<file path="src/rtl/hand_gesture_pkg.sv">
// Shared types for the hand gesture path: gesture codes consumed by the
// downstream decoder and the debounce state encoding.
package hand_gesture_pkg;

    typedef enum logic [3:0] {
        G_NONE   = 4'd0,
        G_UP     = 4'd1,
        G_DOWN   = 4'd2,
        G_LEFT   = 4'd3,
        G_RIGHT  = 4'd4,
        G_FILTER = 4'd5
    } gesture_t;

    typedef enum logic [1:0] {
        ST_NONE    = 2'd0,
        ST_PENDING = 2'd1,
        ST_ACTIVE  = 2'd2
    } dbnc_state_t;

endpackage

</file>
<file path="src/rtl/gesture_zone_classifier.sv">
// Per-frame raw classification: area gating, centre dead-zone and
// horizontal/vertical dominance, registered on the centroid strobe.
module gesture_zone_classifier
    import hand_gesture_pkg::*;
#(
    parameter int FRAME_WIDTH  = 240,
    parameter int FRAME_HEIGHT = 320,
    parameter int DEAD_X       = 20,
    parameter int DEAD_Y       = 20,
    parameter int MIN_AREA     = 200,
    parameter int BIG_AREA     = 6000,
    parameter int MIRROR_X     = 1
) (
    input  logic        clk_in,
    input  logic        rst_in,
    input  logic        valid_in,
    input  logic [10:0] x_in,
    input  logic [9:0]  y_in,
    input  logic [16:0] area_in,
    output logic        raw_valid_out,
    output gesture_t    raw_out
);

    localparam logic signed [11:0] CX = 12'(FRAME_WIDTH / 2);
    localparam logic signed [11:0] CY = 12'(FRAME_HEIGHT / 2);

    logic signed [11:0] dx, dy;
    logic [11:0]        adx, ady;
    gesture_t           code;
    gesture_t           left_code, right_code;

    logic     raw_valid_d, raw_valid_q;
    gesture_t raw_d, raw_q;

    // Selfie cameras see the hand mirrored, so left/right trade places.
    assign left_code  = (MIRROR_X != 0) ? G_RIGHT : G_LEFT;
    assign right_code = (MIRROR_X != 0) ? G_LEFT  : G_RIGHT;

    always_comb begin
        dx   = $signed({1'b0, x_in}) - CX;
        dy   = $signed({2'b00, y_in}) - CY;
        adx  = dx[11] ? 12'(-dx) : 12'(dx);
        ady  = dy[11] ? 12'(-dy) : 12'(dy);
        code = G_NONE;
        if (area_in < 17'(MIN_AREA)) begin
            code = G_NONE;
        end else if (area_in >= 17'(BIG_AREA)) begin
            code = G_FILTER;
        end else if (adx <= 12'(DEAD_X) && ady <= 12'(DEAD_Y)) begin
            code = G_NONE;
        end else if (adx >= ady) begin
            code = dx[11] ? left_code : right_code;
        end else begin
            code = dy[11] ? G_UP : G_DOWN;
        end
    end

    always_comb begin
        raw_valid_d = valid_in;
        raw_d       = valid_in ? code : raw_q;
    end

    always_ff @(posedge clk_in or posedge rst_in) begin
        if (rst_in) begin
            raw_valid_q <= 1'b0;
            raw_q       <= G_NONE;
        end else begin
            raw_valid_q <= raw_valid_d;
            raw_q       <= raw_d;
        end
    end

    assign raw_valid_out = raw_valid_q;
    assign raw_out       = raw_q;

endmodule

</file>
<file path="src/rtl/hand_gesture_classifier.sv">
// Centroid-to-gesture front end: raw zone classification followed by a
// frame debounce so single-frame glitches never reach the decoder.
module hand_gesture_classifier
    import hand_gesture_pkg::*;
#(
    parameter int FRAME_WIDTH    = 240,
    parameter int FRAME_HEIGHT   = 320,
    parameter int DEAD_X         = 20,
    parameter int DEAD_Y         = 20,
    parameter int MIN_AREA       = 200,
    parameter int BIG_AREA       = 6000,
    parameter int CONFIRM_FRAMES = 3,
    parameter int MIRROR_X       = 1
) (
    input  logic        clk_in,
    input  logic        rst_in,
    input  logic        centroid_valid_in,
    input  logic [10:0] x_in,
    input  logic [9:0]  y_in,
    input  logic [16:0] area_in,
    output logic        new_data_out,
    output logic [3:0]  data_out
);

    logic     raw_valid;
    gesture_t raw;

    gesture_zone_classifier #(
        .FRAME_WIDTH (FRAME_WIDTH),
        .FRAME_HEIGHT(FRAME_HEIGHT),
        .DEAD_X      (DEAD_X),
        .DEAD_Y      (DEAD_Y),
        .MIN_AREA    (MIN_AREA),
        .BIG_AREA    (BIG_AREA),
        .MIRROR_X    (MIRROR_X)
    ) u_zone (
        .clk_in       (clk_in),
        .rst_in       (rst_in),
        .valid_in     (centroid_valid_in),
        .x_in         (x_in),
        .y_in         (y_in),
        .area_in      (area_in),
        .raw_valid_out(raw_valid),
        .raw_out      (raw)
    );

    dbnc_state_t state_d, state_q;
    gesture_t    cand_d, cand_q;
    logic [3:0]  cnt_d, cnt_q;
    logic        new_data_d, new_data_q;
    gesture_t    data_d, data_q;
    logic [4:0]  cnt_inc;
    logic [3:0]  cnt_sat;

    always_comb begin
        cnt_inc = {1'b0, cnt_q} + 5'd1;
        cnt_sat = (cnt_inc >= 5'(CONFIRM_FRAMES)) ? 4'(CONFIRM_FRAMES) : cnt_inc[3:0];
    end

    // Only accepted frames advance the debounce; idle cycles hold everything.
    always_comb begin
        state_d    = state_q;
        cand_d     = cand_q;
        cnt_d      = cnt_q;
        new_data_d = 1'b0;
        data_d     = G_NONE;
        if (raw_valid) begin
            new_data_d = 1'b1;
            if (raw == G_NONE) begin
                state_d = ST_NONE;
                cand_d  = G_NONE;
                cnt_d   = 4'd0;
            end else if (raw != cand_q) begin
                cand_d = raw;
                cnt_d  = 4'd1;
                if (CONFIRM_FRAMES == 1) begin
                    state_d = ST_ACTIVE;
                    data_d  = raw;
                end else begin
                    state_d = ST_PENDING;
                end
            end else begin
                cnt_d = cnt_sat;
                if (cnt_sat == 4'(CONFIRM_FRAMES)) begin
                    state_d = ST_ACTIVE;
                    data_d  = cand_q;
                end else begin
                    state_d = ST_PENDING;
                end
            end
        end
    end

    always_ff @(posedge clk_in or posedge rst_in) begin
        if (rst_in) begin
            state_q    <= ST_NONE;
            cand_q     <= G_NONE;
            cnt_q      <= 4'd0;
            new_data_q <= 1'b0;
            data_q     <= G_NONE;
        end else begin
            state_q    <= state_d;
            cand_q     <= cand_d;
            cnt_q      <= cnt_d;
            new_data_q <= new_data_d;
            data_q     <= data_d;
        end
    end

    assign new_data_out = new_data_q;
    assign data_out     = data_q;

endmodule
</file>
<file path="config.mk">
export PLATFORM = asap7
export DESIGN_NAME = hand_gesture_classifier
export DESIGN_NICKNAME = d
export VERILOG_FILES = /design/src/rtl/hand_gesture_pkg.sv /design/src/rtl/gesture_zone_classifier.sv /design/src/rtl/hand_gesture_classifier.sv
export SDC_FILE = /design/constraint.sdc
export NUM_CORES = 1
export LEC_CHECK = 0
export BUFFER_PORTS_ARGS = -buffer_cell BUFx2_ASAP7_75t_R
export CAP_MARGIN = 40
export CORE_MARGIN = 1
export CORE_UTILIZATION = 60
export CORNER = WC
export CTS_CLUSTER_SIZE = 40
export DETAILED_ROUTE_END_ITERATION = 10
export PLACE_DENSITY = 0.92
export SYNTH_ARGS = -nofsm -noshare
export SYNTH_HDL_FRONTEND = slang
export SYNTH_SLANG_ARGS = --single-unit
</file>
<file path="constraint.sdc">
# times in ps, capacitances in fF
create_clock -name clk_in -period 820 [get_ports clk_in]
set_clock_uncertainty 20 [all_clocks]
set_input_delay 82 -clock clk_in [delete_from_list [all_inputs] [get_ports clk_in]]
set_output_delay 82 -clock clk_in [all_outputs]
set_load 10 [all_outputs]
</file>
# Word-level counts from Yosys, hierarchy flattened
# Cells that the tools add are included.
# Widths: inputs -> output; s select.
# totals
regBits	18
input_bits	41
out_inout_bits	5
wordCells	41
# op_classes
addsub	5
n_lt_le_gt_ge	6
eq_ne	2
mux	18
n_reduce_logical	4
# ops
cell	n
$mux 4	13
$le 12x5->1 const B	2
$mux 12	2
$neg 12->12	2
$ge 17x13->1 const B	1
$lt 17x8->1 const B	1
$ge 12x12->1	1
$sub 11x7->12 const B	1
$sub 10x8->11 const B	1
$add 4x1->5 const B	1
$ge 5x2->1 const B	1
$eq 4x2->1 const B	1
$logic_not 4->1	1
$ne 4x4->1	1
$mux 3	1
$mux 2	1
$reduce_and 2->1	1
$reduce_bool 2->1	1
$logic_and 1x1->1	1
$mux 1	1

# Logic depth before layout (Yosys ltp)
# Gate-level depths: netlist of the first run.
# logic_depth
ltp_word	8
mapped_depth	11
ltp_nobuf	8

# Cells and area by module
# A second synthesis of the first run with hierarchy kept.
# unflattened
hier_cells	211
hier_area_um2	25.005
# by_module_without_submodules
module	n_inst	cells_each	area_each_um2	seq_area_each_um2
gesture_zone_classifier	1	161	17.496	1.516
hand_gesture_classifier	1	50	7.509	4.170

# Worst setup path before layout of the first run
# OpenSTA, ideal clock, no wires.
# synth_path
path_kind	in2reg
start	in x_in[9]
end	reg u_zone.raw_q[0] (netlist: u_zone.raw_out[0])
setup_ps	33.3
t_arrival_ps	539.5
slack_ps	227.3
stages	11
path_buffers	3
path_cell_list	BUFx6f -> OR4x1 -> BUFx6f -> OR4x1 -> AO211x2 -> AOI22x1 -> AND4x1 -> AO31x2 -> OA21x2 -> AO32x1 -> BUFx2
# synth_via
elab_chain_cells	8
# synth_lines
item	line	rtl
from (decl)	hand_gesture_classifier.sv:18	input logic [10:0] x_in,
$sub 11x7->12 (*)	gesture_zone_classifier.sv:40	dx = $signed({1'b0, x_in}) - CX;
$neg 12->12	gesture_zone_classifier.sv:42	adx = dx[11] ? 12'(-dx) : 12'(dx);
$mux 12	gesture_zone_classifier.sv:42	
$ge 12x12->1 or $le 12x5->1 (tied branches)	gesture_zone_classifier.sv:51, gesture_zone_classifier.sv:49	
$mux 4 or $logic_and 1x1->1 (tied branches)	gesture_zone_classifier.sv:51, gesture_zone_classifier.sv:49	
$mux 4 (*)	gesture_zone_classifier.sv:49	end else if (adx <= 12'(DEAD_X) && ady <= 12'(DEAD_Y)) begin
$mux 4 (*)	gesture_zone_classifier.sv:47	end else if (area_in >= 17'(BIG_AREA)) begin
$mux 4 (*)	gesture_zone_classifier.sv:45	if (area_in < 17'(MIN_AREA)) begin
to (signal assigned)	gesture_zone_classifier.sv:69	raw_q <= raw_d;
to (decl)	gesture_zone_classifier.sv:33	gesture_t raw_d, raw_q;
# Mark *: on every way between the ends. The rest lies on a longest branch, timed or not.
# A chain may end at the register's enable or synchronous reset.

# Worst setup path after layout of the first run
# layout_path
start	in x_in[9]
end	reg u_zone.raw_q[2] (netlist: u_zone.raw_out[2])
# The elaborated chain is that of the path after synthesis.

==> run_results.csv, run 1 <==
group,metric,value,unit
worst_setup_path,endpoint_kind,"flop",
worst_setup_path,path_class,"in -> reg",
synth,synth_area_leaders,"DFFASRHQNx1 (18%), OA21x2 (5.7%), NOR2x1 (5.5%)",
global_routing,track_usage,0.0796,
placement,io_buffers,41,
floorplanning,io-pin-count,46,
cts,hold_buffers,0,
worst_setup_path,crit_fanout,13,
drt,ant_nets,0,
synth,synth_ff_type,"DFFASRHQNx1",
cts,htree_levels,1,
power,peakVddDrop,0.489,mV
run_status,outcome,"finished, final reports clean",
layout,area.growth.synth_to_final,12.5,%
drt,routed_wl,476,µm
sta,setup_tns,0,ps
floorplanning,initial_utilization,0.629,
floorplanning,dieWidth,8.72,µm
floorplanning,core_area,43.0,µm²
worst_setup_path,critical_path.top_delay_family,"simple AND/OR/NAND/NOR gates",
cts,cts_tree,"built",
layout,nFillCells,236,
cts,cts_resized,0,
worst_setup_path,critPathMaxStageDelay,116,ps
global_routing,grt_use_m3,0.160,
floorplanning,num_rows,24,
sta,report.final.slew_viol_count,0,
cts,cts_setup_buffers,0,
sta,worstMarginPinSlew,167,ps
floorplanning,die_y,8.72,µm
synth,syn_avg_cell_area,0.120,µm²
placement,dpl.hpwl,405,µm
global_routing,grt_pass1_wl,824,µm
floorplanning,fp.dieArea,76.0,µm²
power,powerDensity,1970,nW/µm²
drt,drt_iter0_markers,34,
global_routing,grt_busiest_layer,"M2",
synth,yosysSeqAreaShare,0.182,
cts,cts_buffer_depth,2,
drt,viasPerCell,6.84,
flow_run,maxCapViolCount,0,
worst_setup_path,cp-start-kind,"input port",
synth,synth.most_common_cell,"INVx1",
layout,regArea,4.93,µm²
cts,cts-root-buf,"BUFx2",
worst_setup_path,r2r_cells,6,
layout,nets,307,
worst_hold_path,min_path_cells,1,
worst_setup_path,path_buf_inv,1,
synth,ys_async_sr_fraction,1.00,
worst_hold_path,worstHoldPathType,"in -> reg",
worst_setup_path,cpMaxStageDelayCell,"OR4x1",
synth,synthDistinctLibCells,44,
cts,numCtsBuffers,3,
worst_setup_path,worstPathArrival,579,ps
sta,slew_headroom,0.479,
global_routing,m2_usage,0.173,
global_routing,use_m4,0.0209,
sta,period_share,0.693,
drt,drt_pass1_iterations,4,
power,power.leakage,298,nW
sta,grt_setup_unrepaired,"no",
global_routing,grt_pass1_vias,2043,
power,power.total,60.1,µW
placement,gp_congestion,0.499,
sta,min_period,568,ps
worst_setup_path,cp.depth,9,
sta,timing.fmax,1760,MHz
cts,cts.sink_count,13,
synth,ys_ff_latch,13,
drt,wl_per_cell,1.52,µm
synth,synth_top_cell_by_area,"DFFASRHQNx1",
global_routing,overflow,0,
cts,clkSlewWorstSetupHoldPaths,33,ps
sta,hold_violations,0,
synth,synth_common_cells,"INVx1 (26), NOR2x1 (17), OA21x2 (15), DFFASRHQNx1 (13)",
drt,drc,0,
sta,finalSetupViolations,0,
global_routing,grt_max_degree,14,
layout,multi_input_area,19.1,µm²
layout,diodes,0,
synth,syn-cell-area,27.1,µm²
worst_setup_path,worst_ep_required_time,831,ps
synth,synth_top_area_share,0.182,
synth,syn_inst,225,
worst_setup_path,path_cells,"BUFx2 > OR4x1 > OR4x2 > AO221x1 > AOI22x1 > AND4x1 > AO31x2 > OA211x2 > OA22x2",
drt,via_count,2141,
cts,clk_latency,60,ps
synth,ys_warn_count,1,
layout,drive_gt1_frac,0.426,
==> per-layer routing <==
layer,share of wire,wire (µm)
M7,0,0
M4,0.088,42
M5,0.059,28
M6,0,0
M3,0.47,225
M2,0.38,180
==> stage by stage <==
stage / util / hold slack (ps) / std cells / area (µm²) / worst slack [ps]
final: 0.708 / 5.89 / 313 / 30.5 / 252
after global routing: 0.708 / 2.91 / 313 / 30.5 / 242
after CTS: 0.708 / 4.68 / 313 / 30.5 / 254
after detailed placement: 0.701 / 75.0 / 309 / 30.2 / 188
after global placement: 0.701 / 75.3 / 309 / 30.2 / 191
after floorplan: - / 43.1 / 237 / 27.6 / 227
==> placed cells by master, fill, tap and decap left out, drive strengths merged, types with 5 or more instances in the layout <==
master,netlist,layout
OA21,15,15
OA211,10,10
XOR2,5,5
OR3,11,11
NOR2,17,17
AOI21,6,6
OR2,6,6
OA22,5,5
BUF,17,45
TIEHI,1,13
OR4,15,15
INV,26,26
DFFASRHQN,13,13
NAND2,8,8
XNOR2,7,7
AND3,11,11
AND2,9,9
AOI211,5,5
==> final timing paths <==
path / start / end / slack [ps]
hold / removal: centroid_valid_in / u_zone.raw_valid_out$_DFF_PP0_ / 6
hold reg to reg: cand_q[0]$_DFFE_PP0P_ / data_out[0]$_DFF_PP0_ / 70
setup reg to reg: u_zone.raw_out[0]$_DFFE_PP0P_ / cnt_q[0]$_DFFE_PP0P_ / 425
min in group asynchronous: rst_in / data_out[1]$_DFF_PP0_ / 37
setup / recovery: x_in[9] / u_zone.raw_out[2]$_DFFE_PP0P_ / 252
max in group asynchronous: rst_in / u_zone.raw_valid_out$_DFF_PP0_ / 704
==> report_power, final <==
group          leakage (nW)  internal [mW]  switching [mW]
sequential             32.3         0.0159         0.00222
clock                  3.77        0.00384         0.00438
combinational           262         0.0156          0.0179
total                   298         0.0354          0.0245
==> sequential cells by signal (all words and copies together) (netlist names) <==
register              count
new_data_out              1
u_zone.raw_out            3
data_out                  3
cand_q                    3
u_zone.raw_valid_out      1
cnt_q                     2
==> layout make-up <==
type,count,area share
timing repair buffer,41,0.0981
inverter,26,0.0373
sequential,13,0.162
clock buffer,4,0.00957
tie,14,0.0201
multi-input combinational,167,0.627
tap,48,0.0460
==> cells by family (layout without fill, tap and decap cells) <==
kind of cell | after synthesis | in the layout | synth area share
and+or+nand+nor | 90 | 90 | 0.321
AOI/OAI and AO/OA | 64 | 64 | 0.307
buffers and inverters | 43 | 71 | 0.109
DFF | 13 | 13 | 0.182
xor gates and xnor gates | 12 | 12 | 0.0716
other | 2 | 14 | 0.00323
adders and majority gates | 1 | 1 | 0.00485
Power figures use the tool's default switching activity.
==> run 2: changes to the inputs <==
--- a/config.mk
+++ b/config.mk
@@ -8,11 +8,11 @@
 export BUFFER_PORTS_ARGS = -buffer_cell BUFx2_ASAP7_75t_R
 export CAP_MARGIN = 40
 export CORE_MARGIN = 1
-export CORE_UTILIZATION = 60
+export CORE_UTILIZATION = 50
 export CORNER = WC
 export CTS_CLUSTER_SIZE = 40
 export DETAILED_ROUTE_END_ITERATION = 10
-export PLACE_DENSITY = 0.92
+export PLACE_DENSITY = 0.83
 export SYNTH_ARGS = -nofsm -noshare
 export SYNTH_HDL_FRONTEND = slang
 export SYNTH_SLANG_ARGS = --single-unit
==> constraint.sdc (replaced) <==
# times in ps, capacitances in fF
create_clock -name clk_in -period 520 [get_ports clk_in]
set_clock_uncertainty 20 [all_clocks]
set_input_delay 52 -clock clk_in [delete_from_list [all_inputs] [get_ports clk_in]]
set_output_delay 52 -clock clk_in [all_outputs]
set_load 10 [all_outputs]
==> run 2 against run 1 <==
Against the previous run:
- first-iteration DRC count rose by 47%
- largest power group unchanged
- hold slack got worse by 3.9 ps
- largest cell class unchanged
- non-clock buffer count rose by 40
- critical path type unchanged
- routed wire length increased by 12%
==> run_results.csv, run 2 (same netlist as run 1, synthesis figures left out) <==
group,metric,value,unit
floorplanning,dieWidth,9.36,µm
power,powerDensity,3090,nW/µm²
power,power.leakage,355,nW
cts,clkSlewWorstSetupHoldPaths,37,ps
sta,period_share,0.948,
layout,final_common_cell,"BUFx2",
sta,slew_headroom,0.506,
global_routing,grt_use_m3,0.172,
cts,cts_tree,"built",
global_routing,grt_pass1_wl,917,µm
layout,drive_gt1_frac,0.505,
placement,io_buffers,41,
layout,nets,347,
global_routing,m2_usage,0.160,
global_routing,overflow,0,
power,peakVddDrop,0.925,mV
worst_setup_path,worstPathArrival,506,ps
cts,clk_latency,61,ps
floorplanning,io-pin-count,46,
global_routing,grt_pass1_vias,2253,
drt,ant_nets,0,
floorplanning,initial_utilization,0.529,
layout,diodes,0,
worst_hold_path,worstHoldPathType,"in -> async",
sta,min_period,493,ps
sta,worstMarginPinSlew,158,ps
cts,cts.sink_count,13,
run_status,outcome,"finished, final reports clean",
sta,hold_violations,0,
worst_setup_path,crit_fanout,9,
cts,htree_levels,1,
cts,cts_setup_buffers,0,
cts,cts_buffer_depth,2,
floorplanning,num_rows,26,
global_routing,use_m4,0.0150,
worst_setup_path,cp-start-kind,"input port",
drt,drt_pass1_iterations,5,
layout,layout.cells.non_filler,357,
floorplanning,die_y,9.36,µm
layout,final_cell_mix,"BUFx2 (77), INVx1 (26), NOR2x1 (17)",
layout,area.growth.synth_to_final,25.4,%
sta,setup_ws,26.9,ps
worst_setup_path,endpoint_kind,"flop",
global_routing,grt_max_degree,14,
drt,via_count,2337,
cts,cts-root-buf,"BUFx2",
drt,drc,0,
sta,report.final.slew_viol_count,0,
worst_setup_path,worst_ep_required_time,533,ps
power,power.total,105,µW
drt,wl_per_cell,1.50,µm
sta,finalSetupViolations,0,
placement,dpl.hpwl,460,µm
flow_run,maxCapViolCount,0,
placement,placed_cells,351,
floorplanning,core_area,51.2,µm²
drt,viasPerCell,6.55,
drt,routed_wl,535,µm
drt,drt_iter0_markers,50,
global_routing,grt_busiest_layer,"M3",
worst_setup_path,path_class,"in -> reg",
placement,gp_congestion,0.542,
floorplanning,fp.dieArea,87.6,µm²
global_routing,track_usage,0.0774,
placement,dp_slack,-37.8,ps
sta,timing.fmax,2030,MHz
sta,setup_tns,0,ps
cts,numCtsBuffers,3,
sta,grt_setup_unrepaired,"no",
[run 2: cell types whose count changed in the layout (fill, tap and decap cells not counted)]
cell,delta
BUFx6f,+1
AND5x1,-1
BUFx10,+1
BUFx2,+32
AND5x2,+1
BUFx3,+6
[run 2: path summary, 6_finish.rpt]
kind                                               startpoint                        endpoint  slack, ps  depth (start not counted)
worst max-delay path                                 x_in[10]   u_zone.raw_out[2]$_DFFE_PP0P_         27                         10
worst min-delay path                                   rst_in   u_zone.raw_out[0]$_DFFE_PP0P_          2                          2
worst max register to register  u_zone.raw_out[0]$_DFFE_PP0P_            cnt_q[0]$_DFFE_PP0P_        119                          6
worst min register to register          cand_q[0]$_DFFE_PP0P_           data_out[0]$_DFF_PP0_         76                          1
max in group asynchronous                              rst_in           cand_q[0]$_DFFE_PP0P_        439                          2
min in group clk_in                         centroid_valid_in  u_zone.raw_valid_out$_DFF_PP0_         28                          3
[run 2: layout make-up]
class,count,area (µm²)
clock buffers,4,0.423
multi-input cells,167,19.3
inverters,26,1.14
tie cells,14,0.612
well taps,52,1.52
fillers,275,17.2
repair buffers,81,6.07
flip-flops and latches,13,4.93
[run 2: what timing repair did]
action,in CTS,in global routing
setup endpoints to repair,0,0
hold buffers,1,1
endpoints found under the hold margin,1,1
resized for setup,0,0
[run 2: report_power, final]
group          internal, mW  leakage [nW]  switching, mW
Combinational        0.0280           316         0.0296
Clock                0.0109          7.07        0.00732
Sequential           0.0251          32.3        0.00352
Total                0.0640           355         0.0405
[run 2: per-stage QoR]
stage                     hold slack (ps)  utilization  cell area [µm²]
after floorplan                      13.1            -             28.0
after global placement               46.3        0.652             33.4
after detailed placement             46.6        0.652             33.4
after CTS                           0.408        0.662             33.9
after global routing                 4.25        0.664             34.0
final                                1.95        0.664             34.0
[run 2: worst max-delay path, cell delays in order]
cell     delay [ps]
BUFx2            25
OR4x1            96
BUFx2            56
AND3x1           28
AO221x1          54
AOI22x1          28
AND4x1           51
AO31x2           41
OA211x2          41
OA22x2           31
[run 2: metal layers]
layer,share of wire,wire [µm]
M7,0,0
M6,0,0
M5,0.036,19
M4,0.084,45
M3,0.53,283
M2,0.35,187
==> run 3: changes to the inputs <==
--- a/config.mk
+++ b/config.mk
@@ -12,7 +12,9 @@
 export CORNER = WC
 export CTS_CLUSTER_SIZE = 40
 export DETAILED_ROUTE_END_ITERATION = 10
-export PLACE_DENSITY = 0.83
+export PLACE_DENSITY = 0.84
 export SYNTH_ARGS = -nofsm -noshare
 export SYNTH_HDL_FRONTEND = slang
+export SYNTH_HIERARCHICAL = 1
+export SYNTH_MINIMUM_KEEP_SIZE = 0
 export SYNTH_SLANG_ARGS = --single-unit
==> run 3 against run 2 <==
Against the previous run:
- power is 23% lower
- critical path type unchanged
- synthesized area is 7.6% lower
- sequential power is 19% lower
- synthesized cell count is 6.2% lower
- sequential share of layout area is 2.4 points higher
- worst setup slack worse by 20 ps
- fmax is 3.9% lower
==> run_results.csv, run 3 <==
group,metric,value,unit
drt,drt_pass1_iterations,3,
synth,ys_ff_latch,15,
placement,placed_cells,356,
synth,ys_async_sr_fraction,1.00,
power,power.leakage,340,nW
sta,timing.fmax,1950,MHz
worst_setup_path,timing.rr.end,"data_out[0]$_DFF_PP0_",
synth,synthDistinctLibCells,38,
worst_setup_path,endpoint_kind,"flop",
drt,drc,0,
global_routing,grt_pass1_wl,844,µm
worst_hold_path,worstHoldEndpoint,"u_zone/raw_valid_out$_DFF_PP0_",
cts,cts_buffer_depth,2,
worst_setup_path,r2r_cells,5,
power,power.total,80.9,µW
cts,clk_latency,62,ps
worst_setup_path,cp-start-kind,"input port",
worst_setup_path,critPathMostFrequentCell,"OA211x2",
placement,io_buffers,42,
layout,area.growth.synth_to_final,34.6,%
layout,drive_gt1_frac,0.462,
floorplanning,num_rows,25,
drt,wl_per_cell,1.37,µm
floorplanning,fp.dieArea,82.3,µm²
cts,cts.sink_count,15,
worst_setup_path,worst_ep_required_time,534,ps
global_routing,grt_pass1_vias,2209,
worst_hold_path,hp-start,"centroid_valid_in",
sta,min_period,513,ps
worst_hold_path,worstHoldPathType,"in -> reg",
cts,cts-root-buf,"BUFx2",
synth,synth_common_cells,"INVx1 (32), NAND2x1 (22), DFFASRHQNx1 (15), AND3x1 (12), OA21x2 (12)",
worst_setup_path,path_cells,"BUFx2 > OR4x2 > OR4x1 > AO21x1 > NAND3x1 > AND4x1 > AO211x2 > OA211x2 > OA211x2 > OA22x2",
placement,dpl.hpwl,425,µm
layout,layout.cells.non_filler,364,
worst_hold_path,min_path_cells,2,
drt,viasPerCell,6.14,
layout,final_cell_mix,"BUFx2 (92), INVx1 (32), NAND2x1 (22)",
sta,worstMarginPinSlew,143,ps
run_status,outcome,"finished, final reports clean",
sta,fin_hold_ws,4.84,ps
cts,numCtsBuffers,3,
floorplanning,die_y,9.07,µm
flow_run,maxCapViolCount,0,
synth,synth_area_leaders,"DFFASRHQNx1 (23%), NAND2x1 (7.7%), INVx1 (5.6%)",
global_routing,track_usage,0.0774,
cts,cts_setup_buffers,0,
floorplanning,io-pin-count,46,
drt,ant_nets,0,
synth,syn_avg_cell_area,0.119,µm²
worst_setup_path,critPathMaxStageDelay,83,ps
synth,synth_top_cell_by_area,"DFFASRHQNx1",
worst_setup_path,timing.rr.start,"u_zone/raw_out[0]$_DFFE_PP0P_",
worst_setup_path,worstPathArrival,527,ps
synth,ys_warn_count,33,
sta,grt_setup_unrepaired,"no",
worst_setup_path,crit_fanout,5,
layout,final_common_cell,"BUFx2",
synth,syn_inst,211,
global_routing,overflow,0,
floorplanning,dieWidth,9.07,µm
floorplanning,core_area,47.4,µm²
power,powerDensity,2410,nW/µm²
global_routing,grt_max_degree,12,
drt,drt_iter0_markers,19,
worst_setup_path,path_class,"in -> reg",
floorplanning,initial_utilization,0.528,
power,peakVddDrop,0.573,mV
sta,report.final.slew_viol_count,0,
worst_setup_path,ff2ff_setup_slack,132,ps
synth,synth_top_area_share,0.227,
placement,dp_slack,-74.4,ps
cts,clkSlewWorstSetupHoldPaths,39,ps
placement,gp_congestion,0.542,
sta,slew_headroom,0.552,
drt,routed_wl,497,µm
cts,htree_levels,1,
sta,hold_violations,0,
synth,synth_ff_type,"DFFASRHQNx1",
synth,syn-cell-area,25.0,µm²
layout,diodes,0,
synth,yosysSeqAreaShare,0.227,
synth,synth.most_common_cell,"INVx1",
sta,setup_ws,7.14,ps
sta,finalSetupViolations,0,
layout,final_area,33.7,µm²
placement,place_area,33.0,µm²
cts,cts_tree,"built",
drt,via_count,2235,
sta,period_share,0.986,
layout,nets,356,
worst_setup_path,cpMaxStageDelayCell,"OR4x2",
[run 3: cell count changes after synthesis, sizes merged, moves of 6 or more]
cell   delta
NAND2    +14
BUF      -10
NOR2     -10
INV       +6
XOR2      +6
[run 3: critical path, delay by kind of cell]
family | cells | cell delay (ps)
AND/OR/NAND/NOR | 4 | 233
AO/OA/AOI/OAI | 5 | 212
buffers and inverters | 1 | 28
[run 3: layout make-up]
type | instances | area (µm²)
timing repair buffer | 92 | 6.88
clock buffer | 4 | 0.292
multi-input combinational | 155 | 17.2
sequential | 15 | 5.69
tie | 16 | 0.700
inverter | 32 | 1.40
fill | 262 | 13.7
tap | 50 | 1.46
[run 3: cell families after synthesis]
| family | after synthesis | synth area share |
|---|---|---|
| simple gates | 85 | 0.331 |
| buf+inv | 39 | 0.0828 |
| flops | 15 | 0.227 |
| other cells | 3 | 0.00525 |
| compound gates | 54 | 0.257 |
| xor+xnor | 13 | 0.0857 |
| fa+ha+maj | 2 | 0.0105 |
[run 3: worst max-delay path by stage]
stage              from                       endpoint  slack [ps]
3_3_place_gp   x_in[10]  u_zone/raw_out[2]$_DFFE_PP0P_         -68
5_1_grt         x_in[9]  u_zone/raw_out[2]$_DFFE_PP0P_         0.1
6_report        x_in[9]  u_zone/raw_out[2]$_DFFE_PP0P_           7
2_1_floorplan   x_in[9]  u_zone/raw_out[1]$_DFFE_PP0P_         -64
3_5_place_dp   x_in[10]  u_zone/raw_out[2]$_DFFE_PP0P_         -74
4_1_cts         x_in[9]  u_zone/raw_out[2]$_DFFE_PP0P_           7
[run 3: routing by layer]
metal / global-route usage / vias to the layer above / wire length [µm]
M7: 0 / - / 0
M6: 0 / 0 / 0
M5: 0.0222 / 0 / 21
M4: 0.0134 / 23 / 36
M3: 0.181 / 116 / 273
M2: 0.153 / 1173 / 166
M1: - / 923 / -
[run 3: report_power, final]
group,internal (mW),total (mW),switching [mW]
combinational,0.0221,0.0438,0.0214
clock,0.00607,0.0139,0.00782
sequential,0.0221,0.0233,0.00119
total,0.0502,0.0809,0.0304
[run 3: metrics by stage]
step | utilization | setup TNS [ps]
after floorplan | - | -174
after global placement | 0.697 | -193
after global routing | 0.710 | 0
after detailed placement | 0.697 | -213
final | 0.710 | 0
after CTS | 0.709 | 0
[run 3: what timing repair did]
item,CTS,global route
hold buffers,2,1
hold endpoints to repair,16,4
setup endpoints to repair,1,1
cloned,1,0
resized for setup,1,0
pin swaps,1,1
